The PDK used here is IHP SG13G2 with a modified .lib file: the timing, capacitance and power values were changed, while the .lef, .gds and wire RC files are unchanged. All results below are for the modified .lib, and differ from what the original PDK gives.

### src/rtl/sw_job_scheduler.sv
// Job scheduler for the Smith-Waterman core: round-robin grant between two requesters,
// buffered load, gap-free stream into the core, bounded wait for finish, tagged result.
module sw_job_scheduler #(
  parameter int SEQ_LEN = 256,
  parameter int SCORE_W = 12,
  parameter int TIMEOUT = 1024
) (
  input  logic               clk,
  input  logic               reset,
  input  logic [1:0]         req,
  output logic [1:0]         gnt,
  input  logic               in_valid,
  output logic               in_ready,
  input  logic [1:0]         in_s,
  input  logic [1:0]         in_t,
  output logic               core_valid,
  output logic [1:0]         core_s,
  output logic [1:0]         core_t,
  input  logic               core_finish,
  input  logic [SCORE_W-1:0] core_max,
  output logic               res_valid,
  input  logic               res_ready,
  output logic [SCORE_W-1:0] res_max,
  output logic               res_id,
  output logic               res_err,
  output logic               busy
);

  localparam int AW = $clog2(SEQ_LEN);
  localparam int WW = $clog2(TIMEOUT);
  localparam logic [AW-1:0] LAST_IDX  = AW'(SEQ_LEN - 1);
  localparam logic [WW-1:0] LAST_WAIT = WW'(TIMEOUT - 1);

  localparam logic [2:0] S_IDLE   = 3'd0;
  localparam logic [2:0] S_LOAD   = 3'd1;
  localparam logic [2:0] S_STREAM = 3'd2;
  localparam logic [2:0] S_WAIT   = 3'd3;
  localparam logic [2:0] S_RESP   = 3'd4;

  logic [2:0]         state, state_nx;
  logic [1:0]         gnt_nx;
  logic               rr, rr_nx;
  logic               res_id_nx;
  logic [AW-1:0]      wr_cnt, wr_cnt_nx;
  logic [AW-1:0]      rd_cnt, rd_cnt_nx;
  logic [WW-1:0]      wait_cnt, wait_cnt_nx;
  logic               core_valid_nx;
  logic [1:0]         core_s_nx, core_t_nx;
  logic               res_valid_nx;
  logic [SCORE_W-1:0] res_max_nx;
  logic               res_err_nx;

  logic [3:0]         pair_buf [SEQ_LEN];
  logic [AW-1:0]      rd_addr;
  logic [3:0]         rd_data;
  logic               pick;

  assign in_ready = (state == S_LOAD);
  assign busy     = (state != S_IDLE);
  assign pick     = req[rr] ? rr : ~rr;

  // The read port runs one pair ahead so the registered core outputs carry buf[rd_cnt].
  assign rd_addr = (state == S_STREAM) ? rd_cnt + 1'b1 : '0;
  assign rd_data = pair_buf[rd_addr];

  always_ff @(posedge clk) begin
    if (state == S_LOAD && in_valid) begin
      pair_buf[wr_cnt] <= {in_s, in_t};
    end
  end

  always_comb begin
    state_nx      = state;
    gnt_nx        = gnt;
    rr_nx         = rr;
    res_id_nx     = res_id;
    wr_cnt_nx     = wr_cnt;
    rd_cnt_nx     = rd_cnt;
    wait_cnt_nx   = wait_cnt;
    core_valid_nx = core_valid;
    core_s_nx     = core_s;
    core_t_nx     = core_t;
    res_valid_nx  = res_valid;
    res_max_nx    = res_max;
    res_err_nx    = res_err;

    case (state)
      S_IDLE: begin
        if (req != 2'b00) begin
          gnt_nx    = pick ? 2'b10 : 2'b01;
          res_id_nx = pick;
          wr_cnt_nx = '0;
          state_nx  = S_LOAD;
        end
      end

      S_LOAD: begin
        if (in_valid) begin
          if (wr_cnt == LAST_IDX) begin
            wr_cnt_nx     = '0;
            rd_cnt_nx     = '0;
            core_valid_nx = 1'b1;
            core_s_nx     = rd_data[3:2];
            core_t_nx     = rd_data[1:0];
            state_nx      = S_STREAM;
          end else begin
            wr_cnt_nx = wr_cnt + 1'b1;
          end
        end
      end

      S_STREAM: begin
        core_valid_nx = 1'b0;
        if (rd_cnt == LAST_IDX) begin
          rd_cnt_nx   = '0;
          core_s_nx   = 2'b00;
          core_t_nx   = 2'b00;
          wait_cnt_nx = '0;
          state_nx    = S_WAIT;
        end else begin
          rd_cnt_nx = rd_cnt + 1'b1;
          core_s_nx = rd_data[3:2];
          core_t_nx = rd_data[1:0];
        end
      end

      // Finish is tested first so it wins over a coincident timeout.
      S_WAIT: begin
        if (core_finish) begin
          res_max_nx   = core_max;
          res_err_nx   = 1'b0;
          res_valid_nx = 1'b1;
          state_nx     = S_RESP;
        end else if (wait_cnt == LAST_WAIT) begin
          res_max_nx   = '0;
          res_err_nx   = 1'b1;
          res_valid_nx = 1'b1;
          state_nx     = S_RESP;
        end else begin
          wait_cnt_nx = wait_cnt + 1'b1;
        end
      end

      S_RESP: begin
        if (res_ready) begin
          res_valid_nx = 1'b0;
          gnt_nx       = 2'b00;
          rr_nx        = ~res_id;
          state_nx     = S_IDLE;
        end
      end

      default: begin
        state_nx = S_IDLE;
      end
    endcase
  end

  always_ff @(posedge clk) begin
    if (reset) begin
      state      <= S_IDLE;
      gnt        <= 2'b00;
      rr         <= 1'b0;
      res_id     <= 1'b0;
      wr_cnt     <= '0;
      rd_cnt     <= '0;
      wait_cnt   <= '0;
      core_valid <= 1'b0;
      core_s     <= 2'b00;
      core_t     <= 2'b00;
      res_valid  <= 1'b0;
      res_max    <= '0;
      res_err    <= 1'b0;
    end else begin
      state      <= state_nx;
      gnt        <= gnt_nx;
      rr         <= rr_nx;
      res_id     <= res_id_nx;
      wr_cnt     <= wr_cnt_nx;
      rd_cnt     <= rd_cnt_nx;
      wait_cnt   <= wait_cnt_nx;
      core_valid <= core_valid_nx;
      core_s     <= core_s_nx;
      core_t     <= core_t_nx;
      res_valid  <= res_valid_nx;
      res_max    <= res_max_nx;
      res_err    <= res_err_nx;
    end
  end

endmodule

### config.mk
export PLATFORM = ihp-sg13g2
export DESIGN_NAME = sw_job_scheduler
export DESIGN_NICKNAME = d
export VERILOG_FILES = /design/src/rtl/sw_job_scheduler.sv
export SDC_FILE = /design/constraint.sdc
export NUM_CORES = 1
export LEC_CHECK = 0
export CORE_ASPECT_RATIO = 0.7
export CORE_MARGIN = 24
export CORE_UTILIZATION = 40
export DETAILED_ROUTE_END_ITERATION = 6
export DONT_BUFFER_PORTS = 1
export GPL_TIMING_DRIVEN = 0
export LIB_FILES = /design/modified/sg13g2_stdcell_typ_1p20V_25C.lib
export PLACE_DENSITY_LB_ADDON = 0.05
export SLEW_MARGIN = 20
export SYNTH_ARGS = -nofsm -noshare
export SYNTH_HDL_FRONTEND = slang
export SYNTH_SLANG_ARGS = --single-unit
### constraint.sdc
create_clock -name clk -period 3.33 [get_ports clk]
set_input_delay 0 -clock clk [delete_from_list [all_inputs] [get_ports clk]]
set_output_delay 0 -clock clk [all_outputs]
set_load 0.005 [all_outputs]
### ihp-sg13g2_excerpts/config.mk
# From ihp-sg13g2/config.mk (excerpt)
# The design's config.mk overrides what is set with ?=.
export DONT_USE_CELLS += \
sg13g2_lgcp_1 \
sg13g2_sighold \
sg13g2_slgcp_1 \
sg13g2_dfrbp_2
export MIN_ROUTING_LAYER    ?= Metal2
export MAX_ROUTING_LAYER    ?= Metal5
### ihp-sg13g2_excerpts/tech.lef
# From ihp-sg13g2/lef/sg13g2_tech.lef (excerpt)
LAYER Metal2
  TYPE ROUTING ;
  DIRECTION VERTICAL ;
  PITCH 0.48 ;
  WIDTH 0.20 ;
END Metal2
LAYER Metal3
  TYPE ROUTING ;
  DIRECTION HORIZONTAL ;
  PITCH 0.42 ;
  WIDTH 0.20 ;
END Metal3
LAYER Metal4
  TYPE ROUTING ;
  DIRECTION VERTICAL ;
  PITCH 0.48 ;
  WIDTH 0.20 ;
END Metal4
LAYER Metal5
  TYPE ROUTING ;
  DIRECTION HORIZONTAL ;
  PITCH 0.42 ;
  WIDTH 0.20 ;
END Metal5
# From ihp-sg13g2/lef/sg13g2_stdcell.lef (excerpt)
SITE CoreSite
  CLASS CORE ;
  SIZE 0.48 BY 3.78 ;
END CoreSite
### ihp-sg13g2_excerpts/setRC.tcl
# From ihp-sg13g2/setRC.tcl (excerpt)
# Resistance in kohm and capacitance in pF, per um of wire. Final timing uses extracted values instead.
set_layer_rc -layer Metal2 -resistance 2.53519E-03 -capacitance 1.69121E-04
set_layer_rc -layer Metal3 -resistance 1.54329E-03 -capacitance 1.82832E-04
set_layer_rc -layer Metal4 -resistance 6.31424E-04 -capacitance 1.66454E-04
set_layer_rc -layer Metal5 -resistance 6.84051E-04 -capacitance 8.57431E-05
set_wire_rc -signal -resistance 2.07259E-03 -capacitance 1.73072E-04
set_wire_rc -clock -resistance 2.48603E-03 -capacitance 1.44812E-04
### ihp-sg13g2_excerpts/modified/cells.lib
/* modified .lib (not the original values) */
/* An excerpt, not the whole library; the values are the modified ones that the flow read. It holds,
   for a selection of cell families, the type with the most total area after synthesis (run 1). It
   also covers part of the worst setup path after synthesis (run 1). Delay tables are given for some
   arcs of that path, cut to the rows and columns near its slews and loads. Where several tables fit
   an arc's edges, the slowest sets its delay; tables that set no delay on this path are left out.
   The other tables are samples, cut to their first index points. Other cells, attributes and tables
   are omitted. */
/* /design/modified/sg13g2_stdcell_typ_1p20V_25C.lib (modified) */
library (sg13g2_stdcell_typ_1p20V_25C) {
  delay_model : table_lookup;
  capacitive_load_unit (1,pf);
  leakage_power_unit : "1pW";
  time_unit : "1ns";
  voltage_unit : "1V";
  nom_voltage : 1.2;
  power_lut_template (POWER_7x7ds1) {
    variable_1 : input_transition_time;
    variable_2 : total_output_net_capacitance;
  }
  lu_table_template (TIMING_DELAY_7x7ds1) {
    variable_1 : input_net_transition;
    variable_2 : total_output_net_capacitance;
  }
  power_lut_template (passive_POWER_7x1ds1) {
    variable_1 : input_transition_time;
  }
  cell (sg13g2_a21o_1) {
    area : 12.7008;
    pin (X) {
      direction : "output";
      function : "((A1*A2)+B1)";
      max_capacitance : 0.3;
      timing () {
        related_pin : "A2";
        timing_sense : positive_unate;
        timing_type : combinational;
        when : "!B1";
        cell_fall (TIMING_DELAY_7x7ds1) {
          index_1 ("0.0186, 0.0966, 0.174");
          index_2 ("0.001, 0.0234");
          values ( \
            "0.0804424, 0.132026", \
            "0.105443, 0.157554", \
            "0.122842, 0.176054" \
          );
        }
      }
    }
    pin (A1) {
      direction : "input";
      capacitance : 0.00222842;
    }
    pin (A2) {
      direction : "input";
      capacitance : 0.00230202;
    }
    pin (B1) {
      direction : "input";
      capacitance : 0.00215794;
    }
  }
  cell (sg13g2_a221oi_1) {
    area : 14.5152;
    cell_leakage_power : 145.228;
    pin (Y) {
      direction : "output";
      function : "!((A1*A2)+(B1*B2)+C1)";
      max_capacitance : 0.3;
    }
    pin (A1) {
      direction : "input";
      capacitance : 0.00243257;
    }
    pin (A2) {
      direction : "input";
      capacitance : 0.00246203;
    }
    pin (B1) {
      direction : "input";
      capacitance : 0.00239811;
    }
    pin (B2) {
      direction : "input";
      capacitance : 0.00247688;
    }
    pin (C1) {
      direction : "input";
      capacitance : 0.00234184;
    }
  }
  cell (sg13g2_and2_1) {
    area : 9.072;
    cell_leakage_power : 158.251;
    pin (X) {
      direction : "output";
      function : "(A*B)";
      max_capacitance : 0.3;
      timing () {
        related_pin : "B";
        timing_sense : positive_unate;
        timing_type : combinational;
        cell_rise (TIMING_DELAY_7x7ds1) {
          index_1 ("0.0186, 0.0966, 0.174");
          index_2 ("0.001, 0.0234");
          values ( \
            "0.0524397, 0.103383", \
            "0.0753187, 0.126846", \
            "0.0909164, 0.143331" \
          );
        }
      }
    }
    pin (A) {
      direction : "input";
      capacitance : 0.00203405;
    }
    pin (B) {
      direction : "input";
      capacitance : 0.0020289;
    }
  }
  cell (sg13g2_buf_1) {
    area : 7.2576;
    cell_leakage_power : 110.317;
    pin (X) {
      direction : "output";
      function : "A";
      max_capacitance : 0.3;
      internal_power () {
        related_pin : "A";
        rise_power (POWER_7x7ds1) {
          index_1 ("0.0186, 0.0966, 0.174");
          index_2 ("0.001, 0.0234, 0.039");
          values ( \
            "0.00502869, 0.00538949, 0.00538022", \
            "0.00478988, 0.00508562, 0.0051532", \
            "0.00482332, 0.00504026, 0.00504785" \
          );
        }
      }
    }
    pin (A) {
      direction : "input";
      capacitance : 0.00187861;
    }
  }
  cell (sg13g2_buf_4) {
    area : 14.5152;
    pin (X) {
      direction : "output";
      function : "A";
      max_capacitance : 1.2;
      timing () {
        related_pin : "A";
        timing_sense : positive_unate;
        timing_type : combinational;
        cell_rise (TIMING_DELAY_7x7ds1) {
          index_1 ("0.0186, 0.0966, 0.174");
          index_2 ("0.001, 0.0936");
          values ( \
            "0.0354314, 0.073236", \
            "0.056281, 0.094677", \
            "0.0710345, 0.110667" \
          );
        }
      }
    }
    pin (A) {
      direction : "input";
      capacitance : 0.00307278;
    }
  }
  cell (sg13g2_dfrbpq_1) {
    area : 48.9888;
    cell_leakage_power : 459.464;
    pin (Q) {
      direction : "output";
      function : "IQ";
      max_capacitance : 0.3;
      timing () {
        related_pin : "CLK";
        timing_sense : non_unate;
        timing_type : rising_edge;
        cell_rise (TIMING_DELAY_7x7ds1) {
          index_1 ("0.0186, 0.0966");
          index_2 ("0.001, 0.0234");
          values ( \
            "0.146933, 0.208263", \
            "0.18225, 0.24412" \
          );
        }
      }
    }
    pin (CLK) {
      direction : "input";
      capacitance : 0.00271429;
      internal_power () {
        rise_power (passive_POWER_7x1ds1) {
          index_1 ("0.0186, 0.0966, 0.174");
          values ( \
            "0.0141399, 0.0136454, 0.0136792" \
          );
        }
      }
    }
    pin (D) {
      direction : "input";
      capacitance : 0.00139123;
    }
    pin (RESET_B) {
      direction : "input";
      capacitance : 0.00498493;
    }
    ff (IQ,IQN) {
      clear : "RESET_B'";
      clocked_on : "CLK";
      next_state : "D";
    }
  }
  cell (sg13g2_inv_1) {
    area : 5.4432;
    cell_leakage_power : 71.8236;
    pin (Y) {
      direction : "output";
      function : "!(A)";
      max_capacitance : 0.3;
      timing () {
        related_pin : "A";
        timing_sense : negative_unate;
        timing_type : combinational;
        cell_rise (TIMING_DELAY_7x7ds1) {
          index_1 ("0.0186, 0.0966, 0.174");
          index_2 ("0.001, 0.0234, 0.039");
          values ( \
            "0.013984, 0.0577299, 0.0871332", \
            "0.0270867, 0.0866177, 0.117193", \
            "0.0336323, 0.1095, 0.143641" \
          );
        }
      }
    }
    pin (A) {
      direction : "input";
      capacitance : 0.00197854;
    }
  }
  cell (sg13g2_mux2_1) {
    area : 18.144;
    cell_leakage_power : 226.632;
    pin (X) {
      direction : "output";
      function : "(!S*A0)+(S*A1)";
      max_capacitance : 0.3;
      timing () {
        related_pin : "S";
        timing_sense : positive_unate;
        timing_type : combinational;
        when : "(!A0 * A1)";
        cell_fall (TIMING_DELAY_7x7ds1) {
          index_1 ("0.0186, 0.0966");
          index_2 ("0.001, 0.0234, 0.039");
          values ( \
            "0.0530332, 0.0853105, 0.102991", \
            "0.0679728, 0.100362, 0.118224" \
          );
        }
      }
      internal_power () {
        related_pin : "S";
        rise_power (POWER_7x7ds1) {
          index_1 ("0.0186, 0.0966");
          index_2 ("0.001, 0.0234, 0.039");
          values ( \
            "0.0121629, 0.0126729, 0.0127097", \
            "0.0120405, 0.0125246, 0.0126029" \
          );
        }
      }
    }
    pin (A0) {
      direction : "input";
      capacitance : 0.00244688;
    }
    pin (A1) {
      direction : "input";
      capacitance : 0.00253846;
    }
    pin (S) {
      direction : "input";
      capacitance : 0.00444427;
    }
  }
  cell (sg13g2_nand2_1) {
    area : 7.2576;
    cell_leakage_power : 60.9342;
    pin (Y) {
      direction : "output";
      function : "!(A*B)";
      max_capacitance : 0.3;
    }
    pin (A) {
      direction : "input";
      capacitance : 0.00202015;
    }
    pin (B) {
      direction : "input";
      capacitance : 0.00208468;
    }
  }
  cell (sg13g2_nand2_2) {
    area : 10.8864;
    pin (Y) {
      direction : "output";
      function : "!(A*B)";
      max_capacitance : 0.6;
      timing () {
        related_pin : "B";
        timing_sense : negative_unate;
        timing_type : combinational;
        cell_fall (TIMING_DELAY_7x7ds1) {
          index_1 ("0.0186, 0.0966");
          index_2 ("0.001, 0.0468");
          values ( \
            "0.0211301, 0.0839065", \
            "0.036134, 0.107196" \
          );
        }
      }
    }
    pin (A) {
      direction : "input";
      capacitance : 0.00391413;
    }
    pin (B) {
      direction : "input";
      capacitance : 0.00399919;
    }
  }
  cell (sg13g2_nor2_2) {
    area : 10.8864;
    cell_leakage_power : 122.737;
    pin (Y) {
      direction : "output";
      function : "!(A+B)";
      max_capacitance : 0.3;
      timing () {
        related_pin : "A";
        timing_sense : negative_unate;
        timing_type : combinational;
        cell_rise (TIMING_DELAY_7x7ds1) {
          index_1 ("0.0186, 0.0966, 0.174");
          index_2 ("0.001, 0.0234, 0.039");
          values ( \
            "0.0338794, 0.0913346, 0.130342", \
            "0.0539462, 0.117732, 0.157424", \
            "0.0641477, 0.138228, 0.180235" \
          );
        }
      }
    }
    pin (A) {
      direction : "input";
      capacitance : 0.00441052;
    }
    pin (B) {
      direction : "input";
      capacitance : 0.00425928;
    }
  }
  cell (sg13g2_o21ai_1) {
    area : 9.072;
    cell_leakage_power : 181.095;
    pin (Y) {
      direction : "output";
      function : "!((A1+A2)*B1)";
      max_capacitance : 0.3;
      timing () {
        related_pin : "A1";
        timing_sense : negative_unate;
        timing_type : combinational;
        cell_rise (TIMING_DELAY_7x7ds1) {
          index_1 ("0.0186, 0.0966");
          index_2 ("0.001, 0.0234");
          values ( \
            "0.0561469, 0.187847", \
            "0.0800926, 0.215067" \
          );
        }
      }
    }
    pin (A1) {
      direction : "input";
      capacitance : 0.00232637;
    }
    pin (A2) {
      direction : "input";
      capacitance : 0.00230501;
    }
    pin (B1) {
      direction : "input";
      capacitance : 0.00221464;
    }
  }
  cell (sg13g2_or2_1) {
    area : 9.072;
    cell_leakage_power : 104.554;
    pin (X) {
      direction : "output";
      function : "(A+B)";
      max_capacitance : 0.3;
      timing () {
        related_pin : "A";
        timing_sense : positive_unate;
        timing_type : combinational;
        cell_rise (TIMING_DELAY_7x7ds1) {
          index_1 ("0.0186, 0.0966");
          index_2 ("0.001, 0.0234, 0.039");
          values ( \
            "0.035511, 0.0770748, 0.104438", \
            "0.0589242, 0.100818, 0.128214" \
          );
        }
      }
    }
    pin (A) {
      direction : "input";
      capacitance : 0.001975;
    }
    pin (B) {
      direction : "input";
      capacitance : 0.0018377;
    }
  }
  cell (sg13g2_tiehi) {
    area : 7.2576;
    cell_leakage_power : 62.7114;
    pin (L_HI) {
      direction : "output";
      function : "1";
    }
  }
  cell (sg13g2_xnor2_1) {
    area : 14.5152;
    cell_leakage_power : 190.872;
    pin (Y) {
      direction : "output";
      function : "!(A^B)";
      max_capacitance : 0.3;
      timing () {
        related_pin : "B";
        timing_sense : positive_unate;
        timing_type : combinational;
        when : "A";
        cell_rise (TIMING_DELAY_7x7ds1) {
          index_1 ("0.0186, 0.0966");
          index_2 ("0.001, 0.0234");
          values ( \
            "0.048331, 0.0957762", \
            "0.071235, 0.11975" \
          );
        }
      }
    }
    pin (A) {
      direction : "input";
      capacitance : 0.00477852;
    }
    pin (B) {
      direction : "input";
      capacitance : 0.00432506;
    }
  }
}
Results with the modified .lib:
# The excerpt's cells in the synthesized netlist (run 1)
# synth_cell_usage
cell,n,total_area_um2
dfrbpq_1,1076,52711.9
mux2_1,1134,20575.3
buf_1,359,2605.5
nand2_1,300,2177.3
buf_4,100,1451.5
o21ai_1,146,1324.5
nor2_2,114,1241.0
a221oi_1,68,987.0
and2_1,40,362.9
inv_1,40,217.7
a21o_1,16,203.2
xnor2_1,9,130.6
or2_1,13,117.9
nand2_2,2,21.8
tiehi,1,7.3
other types (23),1006,14077.3
all cells,4424,98212.9

# Slew, load and delay along the worst setup path after synthesis (run 1)
# OpenSTA, ideal clock, no wires.
# synth_path_start
path_type,register -> register
launch_clk_at_ns,0.0000
# synth_path_arcs
cell,arc,edge_in_out,input_slew_ns,load_pF,arc_delay_ns
dfrbpq_1,CLK to Q,rise to rise,0.0000,0.0144,0.1751
buf_16,A to X,rise to rise,0.0644,0.0245,0.0414
and2_1,B to X,rise to rise,0.0111,0.0072,0.0644
buf_8,A to X,rise to rise,0.0316,0.0234,0.0355
xnor2_1,B to Y,rise to rise,0.0129,0.0032,0.0513
buf_4,A to X,rise to rise,0.0408,0.0287,0.0527
nand2_2,B to Y,rise to fall,0.0231,0.0070,0.0303
buf_8,A to X,fall to fall,0.0208,0.0269,0.0366
buf_8,A to X,fall to fall,0.0128,0.0543,0.0395
mux2_1,S to X,fall to fall,0.0177,0.0023,0.0547
a21o_1,A2 to X,fall to fall,0.0163,0.0024,0.0830
a221oi_1,A2 to Y,fall to rise,0.0210,0.0025,0.1066
a21oi_1,A2 to Y,rise to fall,0.0814,0.0024,0.0587
a221oi_1,A2 to Y,fall to rise,0.0334,0.0022,0.1079
nand3b_1,C to Y,rise to fall,0.0778,0.0014,0.0515
# synth_path_end
arrival_time_ns,0.9891
required_time_ns,3.2168
path_slack_ns,2.2277

Results with the modified .lib:
==> results.json, run 1 <==
{
  "max-slew-margin-rel_pct": 78.5,
  "grt_pass1_vias": 41100,
  "clock_skew_ns": 0.00972,
  "grt_max_degree": 9,
  "netlist_instances": 4424,
  "wire_per_inst_um": 61.6,
  "wl_metal3_um": 191000,
  "cts_made_buffers": 176,
  "h-tree-depth": 5,
  "cts_hold_buffers": 27,
  "cts_root_buf": "buf_16",
  "synth_comb_area_leader": "multiplexers",
  "yosysSeqAreaShare_pct": 53.7,
  "hold_class": "in -> reg",
  "cts_tree": "built",
  "grt_use_total_pct": 15.8,
  "cts_resized": 0,
  "cp_max_fo": 8,
  "worst-setup-path-type": "reg -> reg",
  "total_power_uw": 38500,
  "routed_wl_um": 372000,
  "numPortBuffers": 0,
  "leakagePower_uw": 9.13,
  "yosysTopAreaCellShare_pct": 53.7,
  "hold_viol": 0,
  "io_pins": 47,
  "die_width_um": 640,
  "start_kind": "flip-flop",
  "placed_area_sq_um": 108000,
  "tap_cells": 0,
  "areaGrowthSynthToFinish_pct": 19.9,
  "peakVddDrop_mv": 8.57,
  "timing.final.crit_period_ns": 3.07,
  "syn_area_sq_um": 98200,
  "design.die.area_sq_um": 296000,
  "dr.pass1.iters": 5,
  "avgViaCountPerCell": 6.80,
  "cp-startpoint": "rd_cnt[0]$_SDFFE_PP0P_",
  "finalMaxSlewViolations": 0,
  "r2r-start": "rd_cnt[0]$_SDFFE_PP0P_",
  "drc": 0,
  "synth_compound_area_share_pct": 4.31,
  "grt_overflow": 0,
  "num_rows": 109,
  "yosys-top-cells-area": "dfrbpq_1, mux2_1, mux4_1, buf_1, nand2_1",
  "finalSetupViolCount": 0,
  "crit_path_end_kind": "flip-flop",
  "postCtsSetupBuffers": 0,
  "design.core.area_sq_um": 244000,
  "tightest_slew_ns": 0.539,
  "max_cap_violations": 0,
  "ys_ff_latch": 1076,
  "drive_gt1_share_pct": 9.51,
  "yosysTopAreaCell": "dfrbpq_1",
  "min_from": "core_max[4]",
  "initial_core_util_pct": 40.3,
  "die_h_um": 463,
  "drt_first_iter_violations": 3895,
  "yosysMostFrequentCell": "mux2_1",
  "insertion_delay_ns": 0.18,
  "yosys.area_share.simple_pct": 9.26,
  "violations": "max-fanout violations",
  "gp_congestion": 0.577,
  "cp_data_required_time_ns": 3.39,
  "outcome": "finished, violations left",
  "yosys_warnings": 1,
  "antenna_found_initial": 9,
  "syn_avg_cell_area_sq_um": 22.2,
  "critPathArrivalTime_ns": 3.13,
  "grt_first_pass_wirelength_um": 472000,
  "p_per_area_nw_per_um2": 327,
  "drv_fanout": 1,
  "synthMuxAreaShare_pct": 26.1,
  "synth-xor-area-share_pct": 0.222,
  "finish.instance_area_sq_um": 118000,
  "rsz0062_at_grt": "no",
  "setup_tns_ns": 0,
  "top_layer_used": "Metal5",
  "ant_nets": 0,
  "num_vias": 41100,
  "yosysUniqueCellTypes": 38,
  "synth_common_cells": "mux2_1, dfrbpq_1, buf_1",
  "synth-main-ff-cell": "dfrbpq_1",
  "clock-sinks": 1076,
  "max_freq_mhz": 325,
  "dp_hpwl_um": 293000,
  "clock_path_buffers": 4,
  "nets": 6038,
  "fin_crit_sh_pct": 92.3,
  "metal2_length_um": 140000,
  "clkTransAtPathRegs_ns": 0.01,
  "wl_metal4_um": 30000
}
[final cells by class]
type	instances	area, sq um
fill	13400	126000
multi-input combinational	2702	39200
inverter	42	232
tie	1076	7810
timing repair buffer	338	2700
sequential	1076	52700
antenna	10	54.4
clock buffer	198	8980
buffer	603	6070
[worst paths after layout]
kind,to,slack [ns],cells past startpoint
hold / removal,res_max[4]$_SDFFE_PP0P_,0.12,3
setup / recovery,core_t[0]$_SDFFE_PP0P_,0.26,20
hold reg to reg,pair_buf[145][3]$_DFFE_PP_,0.24,1
setup reg to reg,core_t[0]$_SDFFE_PP0P_,0.26,20
[report_power, final]
part	switching, uW	internal [uW]	total (uW)
Combinational	2530	1360	3900
Sequential	36.1	22700	22700
Clock	4220	7640	11900
Total	6790	31700	38500
[critical path: stages (launching register included)]
cell and delay (ns):
dfrbpq_1 0.16, buf_8 0.04, buf_8 0.03, buf_1 0.07, nand2b_1 0.07, buf_4 0.04
buf_1 0.11, nor2_2 0.10, buf_8 0.05, buf_1 0.25, buf_8 0.09, buf_1 0.25
buf_4 0.12, buf_1 0.35, buf_4 0.14, buf_1 0.24, nor3_1 0.09, nor4_1 0.29
a221oi_1 0.21, a21o_1 0.13, o21ai_1 0.07
[kinds of logic after synthesis]
group / after synthesis
muxes: 1267
DFF: 1076
and+or+nand+nor: 1016
buffers and inverters: 645
AOI/OAI and AO/OA: 404
xor gates and xnor gates: 15
other: 1
[per-layer routing]
metal,vias up,track usage (%)
Metal5,-,1.46
Metal4,349,2.74
Metal3,2154,30.0
Metal2,19800,28.8
Metal1,18800,-
[sequential cells by signal, indices dropped and copies added (netlist names), 2 cells and up]
signal	cells
wait_cnt	10
res_max	12
core_s	2
wr_cnt	8
rd_cnt	8
state	3
gnt	2
core_t	2
pair_buf	1024
[placed cells by master (no fill, tap or decap), drive strengths merged, types with 9 or more instances in the layout]
master	count
a21oi	110
xnor2	9
nand2	302
antennanp	10
tiehi	1076
a221oi	68
nor3	101
or2	13
mux4	133
mux2	1134
a21o	16
nor2b	21
nand4	27
nand3	126
inv	42
nor4	53
dfrbpq	1076
dlygate4sd3	27
buf	1112
nor2	234
and4	14
and2	40
nand2b	53
o21ai	146
nand3b	12
a22oi	64
[metrics by stage]
step	cells	util (%)	worst slack, ns	hold WS, ns
2_1_floorplan	5499	-	2.23	0.102
3_3_place_gp	5499	43.5	1.39	0.104
3_5_place_dp	5810	44.4	0.339	0.106
4_1_cts	6035	48.3	0.321	0.0204
5_1_grt	6037	48.3	0.261	0.0388
6_report	6045	48.3	0.257	0.117
Note: power is estimated with default switching activity, not from simulation.
==> run 2: changes to the inputs <==
Settings changed: CORE_UTILIZATION 40 to 65.
Results with the modified .lib:
==> run 2 against run 1 <==
Compared with the run above: the run still ends with max-fanout violations unresolved; core utilization up 30 points; wire length down 12%; global-route usage up 5.6 points; cell area down 0.28%; maximum frequency up 12%; non-clock buffer count unchanged; first-iteration DRC count up 38%; sequential cell count unchanged; critical endpoint is now core_s[1]$_SDFFE_PP0P_; largest cell class unchanged.
==> results.json, run 2 (same netlist as run 1, synthesis figures left out) <==
{
  "switching_share_pct": 16.8,
  "pwr-share-clk_pct": 30.1,
  "grt_use_total_pct": 21.4,
  "grt_max_degree": 17,
  "combPwrFrac_pct": 9.8,
  "dr.pass1.iters": 5,
  "place_inst": 5810,
  "instances_no_fill": 6029,
  "cts_made_buffers": 184,
  "io_pins": 47,
  "cts_tree": "built",
  "max_freq_mhz": 366,
  "dpl_worst_slack_ns": 0.791,
  "grt_pass1_vias": 41600,
  "final_common_cell": "mux2_1",
  "clkTransAtPathRegs_ns": 0.01,
  "nets": 6046,
  "path_cells": "buf_8 > buf_8 > buf_1 > nand2b_1 > buf_4 > buf_1 > nor2_2 > buf_8 > buf_1 > buf_8 > buf_1 > buf_4 > buf_1 > buf_4 > buf_1 > a221oi_1 > a22oi_1 > a221oi_1 > o21ai_1 > nand3b_1",
  "worst-path-buf-inv": 13,
  "finalMaxSlewViolations": 0,
  "worst-setup-path-type": "reg -> reg",
  "design.die.area_sq_um": 191000,
  "top_register": "pair_buf",
  "finalSetupViolCount": 0,
  "drv_fanout": 1,
  "num_rows": 85,
  "dp_hpwl_um": 253000,
  "timing.final.crit_period_ns": 2.73,
  "most-common-layout-cells": "mux2_1, dfrbpq_1, tiehi, buf_1, nand2_1",
  "top_layer_used": "Metal5",
  "metal2_length_um": 116000,
  "areaGrowthSynthToFinish_pct": 19.6,
  "outcome": "finished, violations left",
  "leakagePower_uw": 2.88,
  "intPower_uw": 31400,
  "finalWorstSetupSlack_ns": 0.599,
  "violations": "max-fanout violations",
  "max_cap_violations": 0,
  "routed_wl_um": 326000,
  "n_antenna_cell": 0,
  "reg_top3": "pair_buf x1024, res_max x12, wait_cnt x10",
  "tap_cells": 0,
  "ant_nets": 0,
  "p_per_area_nw_per_um2": 322,
  "hold_class": "in -> reg",
  "fill_cells": 5456,
  "cp_max_fo": 8,
  "largest_reg_flops": 1024,
  "wl_metal3_um": 147000,
  "antenna_found_initial": 1,
  "avgViaCountPerCell": 7.16,
  "rsz0062_at_grt": "no",
  "wire_per_inst_um": 54.1,
  "die_h_um": 373,
  "timing.hold.ws_ns": 0.0478,
  "slowest_stage": "buf_1",
  "cts_root_buf": "buf_16",
  "drc": 0,
  "multiInputGateArea_sq_um": 39200,
  "peakVddDrop_mv": 8.39,
  "critPathArrivalTime_ns": 2.80,
  "wl_metal4_um": 41800,
  "h-tree-depth": 5,
  "register_area_sq_um": 52700,
  "drt_first_iter_violations": 5364,
  "grt_first_pass_wirelength_um": 427000,
  "clock-sinks": 1076,
  "setup_tns_ns": 0,
  "cp_data_required_time_ns": 3.40,
  "crit_path_end_kind": "flip-flop",
  "clock_path_buffers": 4,
  "cp_top_family": "buffers and inverters",
  "grt_overflow": 0,
  "power.switching_uw": 6330,
  "initial_core_util_pct": 65.9,
  "num_vias": 43200,
  "clock_skew_ns": 0.0150,
  "die_width_um": 513,
  "insertion_delay_ns": 0.19,
  "cp_common_cell": "buf_1",
  "gp_congestion": 0.627,
  "design.core.area_sq_um": 149000,
  "hold_viol": 0,
  "p_seq_share_pct": 60.1,
  "fin_crit_sh_pct": 82.0,
  "start_kind": "flip-flop",
  "tightest_slew_ns": 0.507,
  "slowest_delay_ns": 0.31,
  "drive_gt1_share_pct": 9.42,
  "max-slew-margin-rel_pct": 79.8,
  "numPortBuffers": 0
}
==> run 2: changes by cell type in the layout (fill, tap and decap cells not counted) <==
cell and change:
antennanp -10, buf_16 -6
==> run 2: cell type report <==
cell class / count / area share (%)
tie cells: 1076 / 6.65
inverters: 42 / 0.198
clock buffers: 192 / 7.42
flip-flops and latches: 1076 / 44.9
multi-input cells: 2702 / 33.4
repair buffers: 338 / 2.30
plain buffers: 603 / 5.17
==> run 2: timing repair <==
item,CTS,global route
setup buffers,0,0
gates resized for setup,0,0
hold buffers,27,0
hold endpoints to repair,27,0
==> run 2: metal layers <==
layer   GRT usage (%)  up-vias
Metal5           4.18        -
Metal2           40.1    19900
Metal4           5.90      856
Metal1              -    18800
Metal3           36.0     3638
==> run 2: final timing paths <==
path / start / end / slack, ns / cells after the start
worst max-delay path: rd_cnt[0]$_SDFFE_PP0P_ / core_s[1]$_SDFFE_PP0P_ / 0.60 / 20
worst min-delay path: res_ready / state[1]$_SDFFE_PP0P_ / 0.05 / 4
worst max register to register: rd_cnt[0]$_SDFFE_PP0P_ / core_s[1]$_SDFFE_PP0P_ / 0.60 / 20
worst min register to register: pair_buf[118][2]$_DFFE_PP_ / pair_buf[118][2]$_DFFE_PP_ / 0.24 / 1
==> run 2: worst register-to-register path: stages, from the launching register on <==
cell and delay, ns:
dfrbpq_1 0.16, buf_8 0.04, buf_8 0.03, buf_1 0.06
nand2b_1 0.06, buf_4 0.04, buf_1 0.11, nor2_2 0.10
buf_8 0.06, buf_1 0.26, buf_8 0.10, buf_1 0.19
buf_4 0.12, buf_1 0.31, buf_4 0.12, buf_1 0.23
a221oi_1 0.14, a22oi_1 0.13, a221oi_1 0.08, o21ai_1 0.19
nand3b_1 0.07
==> run 2: power by group through the flow <==
stage	Combinational (uW)	Clock [uW]	Sequential, uW
2_1_floorplan	1860	0	22800
3_3_place_gp	3070	0	22800
3_5_place_dp	3420	0	22800
4_1_cts	3450	11200	22700
5_1_grt	3640	11700	22700
6_report	3680	11400	22700
==> run 2: per-stage QoR <==
step	util [%]	area, sq um	power (uW)
after CTS	78.7	117000	37300
final	78.7	117000	37800
after floorplan	-	106000	24600
after global placement	71.1	106000	25800
after global routing	78.7	117000	38000
after detailed placement	72.6	108000	26200
==> run 3: changes to the inputs <==
Settings changed: CORE_UTILIZATION 65 to 56.
Clock period 3.33 ns to 2.5 ns, I/O delays scaled along.
Results with the modified .lib:
==> run 3 against run 2 <==
Compared with the run above: the flow finishes with violations (max-fanout violations, negative setup slack); die area up 14%; clock-buffer cell count unchanged; clock skew down 0.0030 ns; non-clock buffer count up 2; via count down 1.2%; core utilization down 11 points; sequential share of layout area about the same; clock power up 33%; critical path type unchanged; highest routed layer unchanged.
==> results.json, run 3 (same netlist as run 1, synthesis figures left out) <==
{
  "areaGrowthSynthToFinish_pct": 19.6,
  "cts_tree": "built",
  "critPathArrivalTime_ns": 2.62,
  "avgViaCountPerCell": 7.07,
  "wl_metal3_um": 162000,
  "metal2_length_um": 122000,
  "outcome": "finished, violations left",
  "reg2reg_slack_ns": -0.04,
  "num_rows": 92,
  "grt_first_pass_wirelength_um": 439000,
  "die_h_um": 398,
  "worst-setup-path-type": "reg -> reg",
  "final_common_cell": "mux2_1",
  "design.core.area_sq_um": 174000,
  "hold_class": "in -> reg",
  "total_power_uw": 50400,
  "grt_use_total_pct": 19.5,
  "grt_pass1_vias": 41300,
  "max_cap_violations": 0,
  "start_kind": "flip-flop",
  "ant_nets": 0,
  "fill_cells": 7788,
  "design.die.area_sq_um": 219000,
  "tap_cells": 0,
  "drive_gt1_share_pct": 9.60,
  "rsz0062_at_grt": "no",
  "num_vias": 42600,
  "drt_first_iter_violations": 4646,
  "slowest_stage": "a221oi_1",
  "io_pins": 47,
  "timing.final.crit_period_ns": 2.54,
  "p_per_area_nw_per_um2": 429,
  "cts_root_buf": "buf_16",
  "n_antenna_cell": 0,
  "finalWorstSetupSlack_ns": -0.0389,
  "cp_data_required_time_ns": 2.58,
  "grt_overflow": 0,
  "top_register": "pair_buf",
  "multiInputGateArea_sq_um": 39200,
  "hold_viol": 0,
  "postCtsSetupBuffers": 0,
  "grt_max_degree": 17,
  "insertion_delay_ns": 0.19,
  "dp_hpwl_um": 269000,
  "wl_metal4_um": 36900,
  "largest_reg_flops": 1024,
  "routed_wl_um": 341000,
  "die_width_um": 549,
  "gp_congestion": 0.614,
  "cts_made_buffers": 184,
  "slowest_delay_ns": 0.32,
  "clock_skew_ns": 0.0120,
  "register_area_sq_um": 52700,
  "finalSetupViolCount": 1,
  "instances_no_fill": 6031,
  "reg_top3": "pair_buf x1024, res_max x12, wait_cnt x10",
  "path_cells": "buf_8 > or2_1 > buf_4 > buf_16 > buf_1 > nor3_2 > buf_4 > buf_8 > buf_1 > buf_4 > buf_2 > buf_8 > buf_1 > buf_4 > buf_2 > nand3_1 > nand3_1 > nand4_1 > a221oi_1 > or3_1",
  "violations": "max-fanout violations, negative setup slack",
  "max-slew-margin-rel_pct": 82.6,
  "most-common-layout-cells": "mux2_1, dfrbpq_1, tiehi, buf_1, nand2_1",
  "numPortBuffers": 0,
  "tightest_slew_ns": 0.436,
  "clock_path_buffers": 4,
  "initial_core_util_pct": 56.5,
  "max_freq_mhz": 394,
  "wire_per_inst_um": 56.5,
  "clock-sinks": 1076,
  "drv_fanout": 1,
  "setup_tns_ns": -0.0389,
  "dr.pass1.iters": 5,
  "peakVddDrop_mv": 10.2,
  "leakagePower_uw": 4.47,
  "drc": 0,
  "cp_common_cell": "buf_4",
  "place_inst": 5810,
  "clkTransAtPathRegs_ns": 0.01,
  "fin_crit_sh_pct": 102,
  "crit_path_end_kind": "flip-flop",
  "antenna_found_initial": 0,
  "h-tree-depth": 5,
  "finalMaxSlewViolations": 0,
  "cp_max_fo": 8,
  "nets": 6048
}
[run 3: changes by cell type in the layout (fill, tap and decap cells not counted)]
cell	delta
buf_2	+11
dlygate4sd3_1	+2
buf_1	-11
[run 3: worst paths after layout]
| check | start | endpoint | cells past startpoint |
|---|---|---|---|
| setup / recovery | state[2]$_SDFFE_PP0P_ | core_s[0]$_SDFFE_PP0P_ | 20 |
| hold / removal | in_s[1] | pair_buf[64][3]$_DFFE_PP_ | 3 |
| setup reg to reg | state[2]$_SDFFE_PP0P_ | core_s[0]$_SDFFE_PP0P_ | 20 |
| hold reg to reg | pair_buf[137][3]$_DFFE_PP_ | pair_buf[137][3]$_DFFE_PP_ | 1 |
[run 3: final cells by class]
cell class	count	area share, %
tie cells	1076	6.65
multi-input cells	2702	33.4
clock buffers	192	7.41
plain buffers	603	5.17
flip-flops and latches	1076	44.9
inverters	42	0.198
repair buffers	340	2.34
[run 3: routing by layer]
metal / part of all wire, % / global-route usage (%)
Metal5: 5.7 / 3.26
Metal2: 36 / 36.5
Metal3: 47 / 34.7
Metal4: 11 / 3.60
[run 3: repair_timing]
item / in CTS / in global routing
endpoints found under the hold margin: 36 / 0
pin swaps: 0 / 2
hold buffers: 29 / 0
gates resized for setup: 5 / 6
setup endpoints to repair: 3 / 3
[run 3: power by group]
group          internal (uW)  switching [uW]
clock                   9870            5280
sequential             30200            47.6
combinational           1810            3180
total                  41900            8510
[run 3: critical path: cells and delay by family (launching register included)]
kind,cells,cell delay [ns]
AO/OA/AOI/OAI,1,0.32
AND/OR/NAND/NOR,6,0.59
buffers and inverters,13,1.33
flip-flops,1,0.16
[run 3: through the flow]
stage | worst slack [ns] | util, % | hold WS (ns) | instance area [sq um]
floorplan | 1.40 | - | 0.102 | 106000
global placement | 0.734 | 61.0 | 0.104 | 106000
detailed placement | -0.156 | 62.2 | 0.108 | 108000
CTS | -0.0192 | 67.5 | 0.0197 | 117000
global route | 0.00706 | 67.5 | 0.0278 | 117000
finish | -0.0389 | 67.5 | 0.0890 | 117000
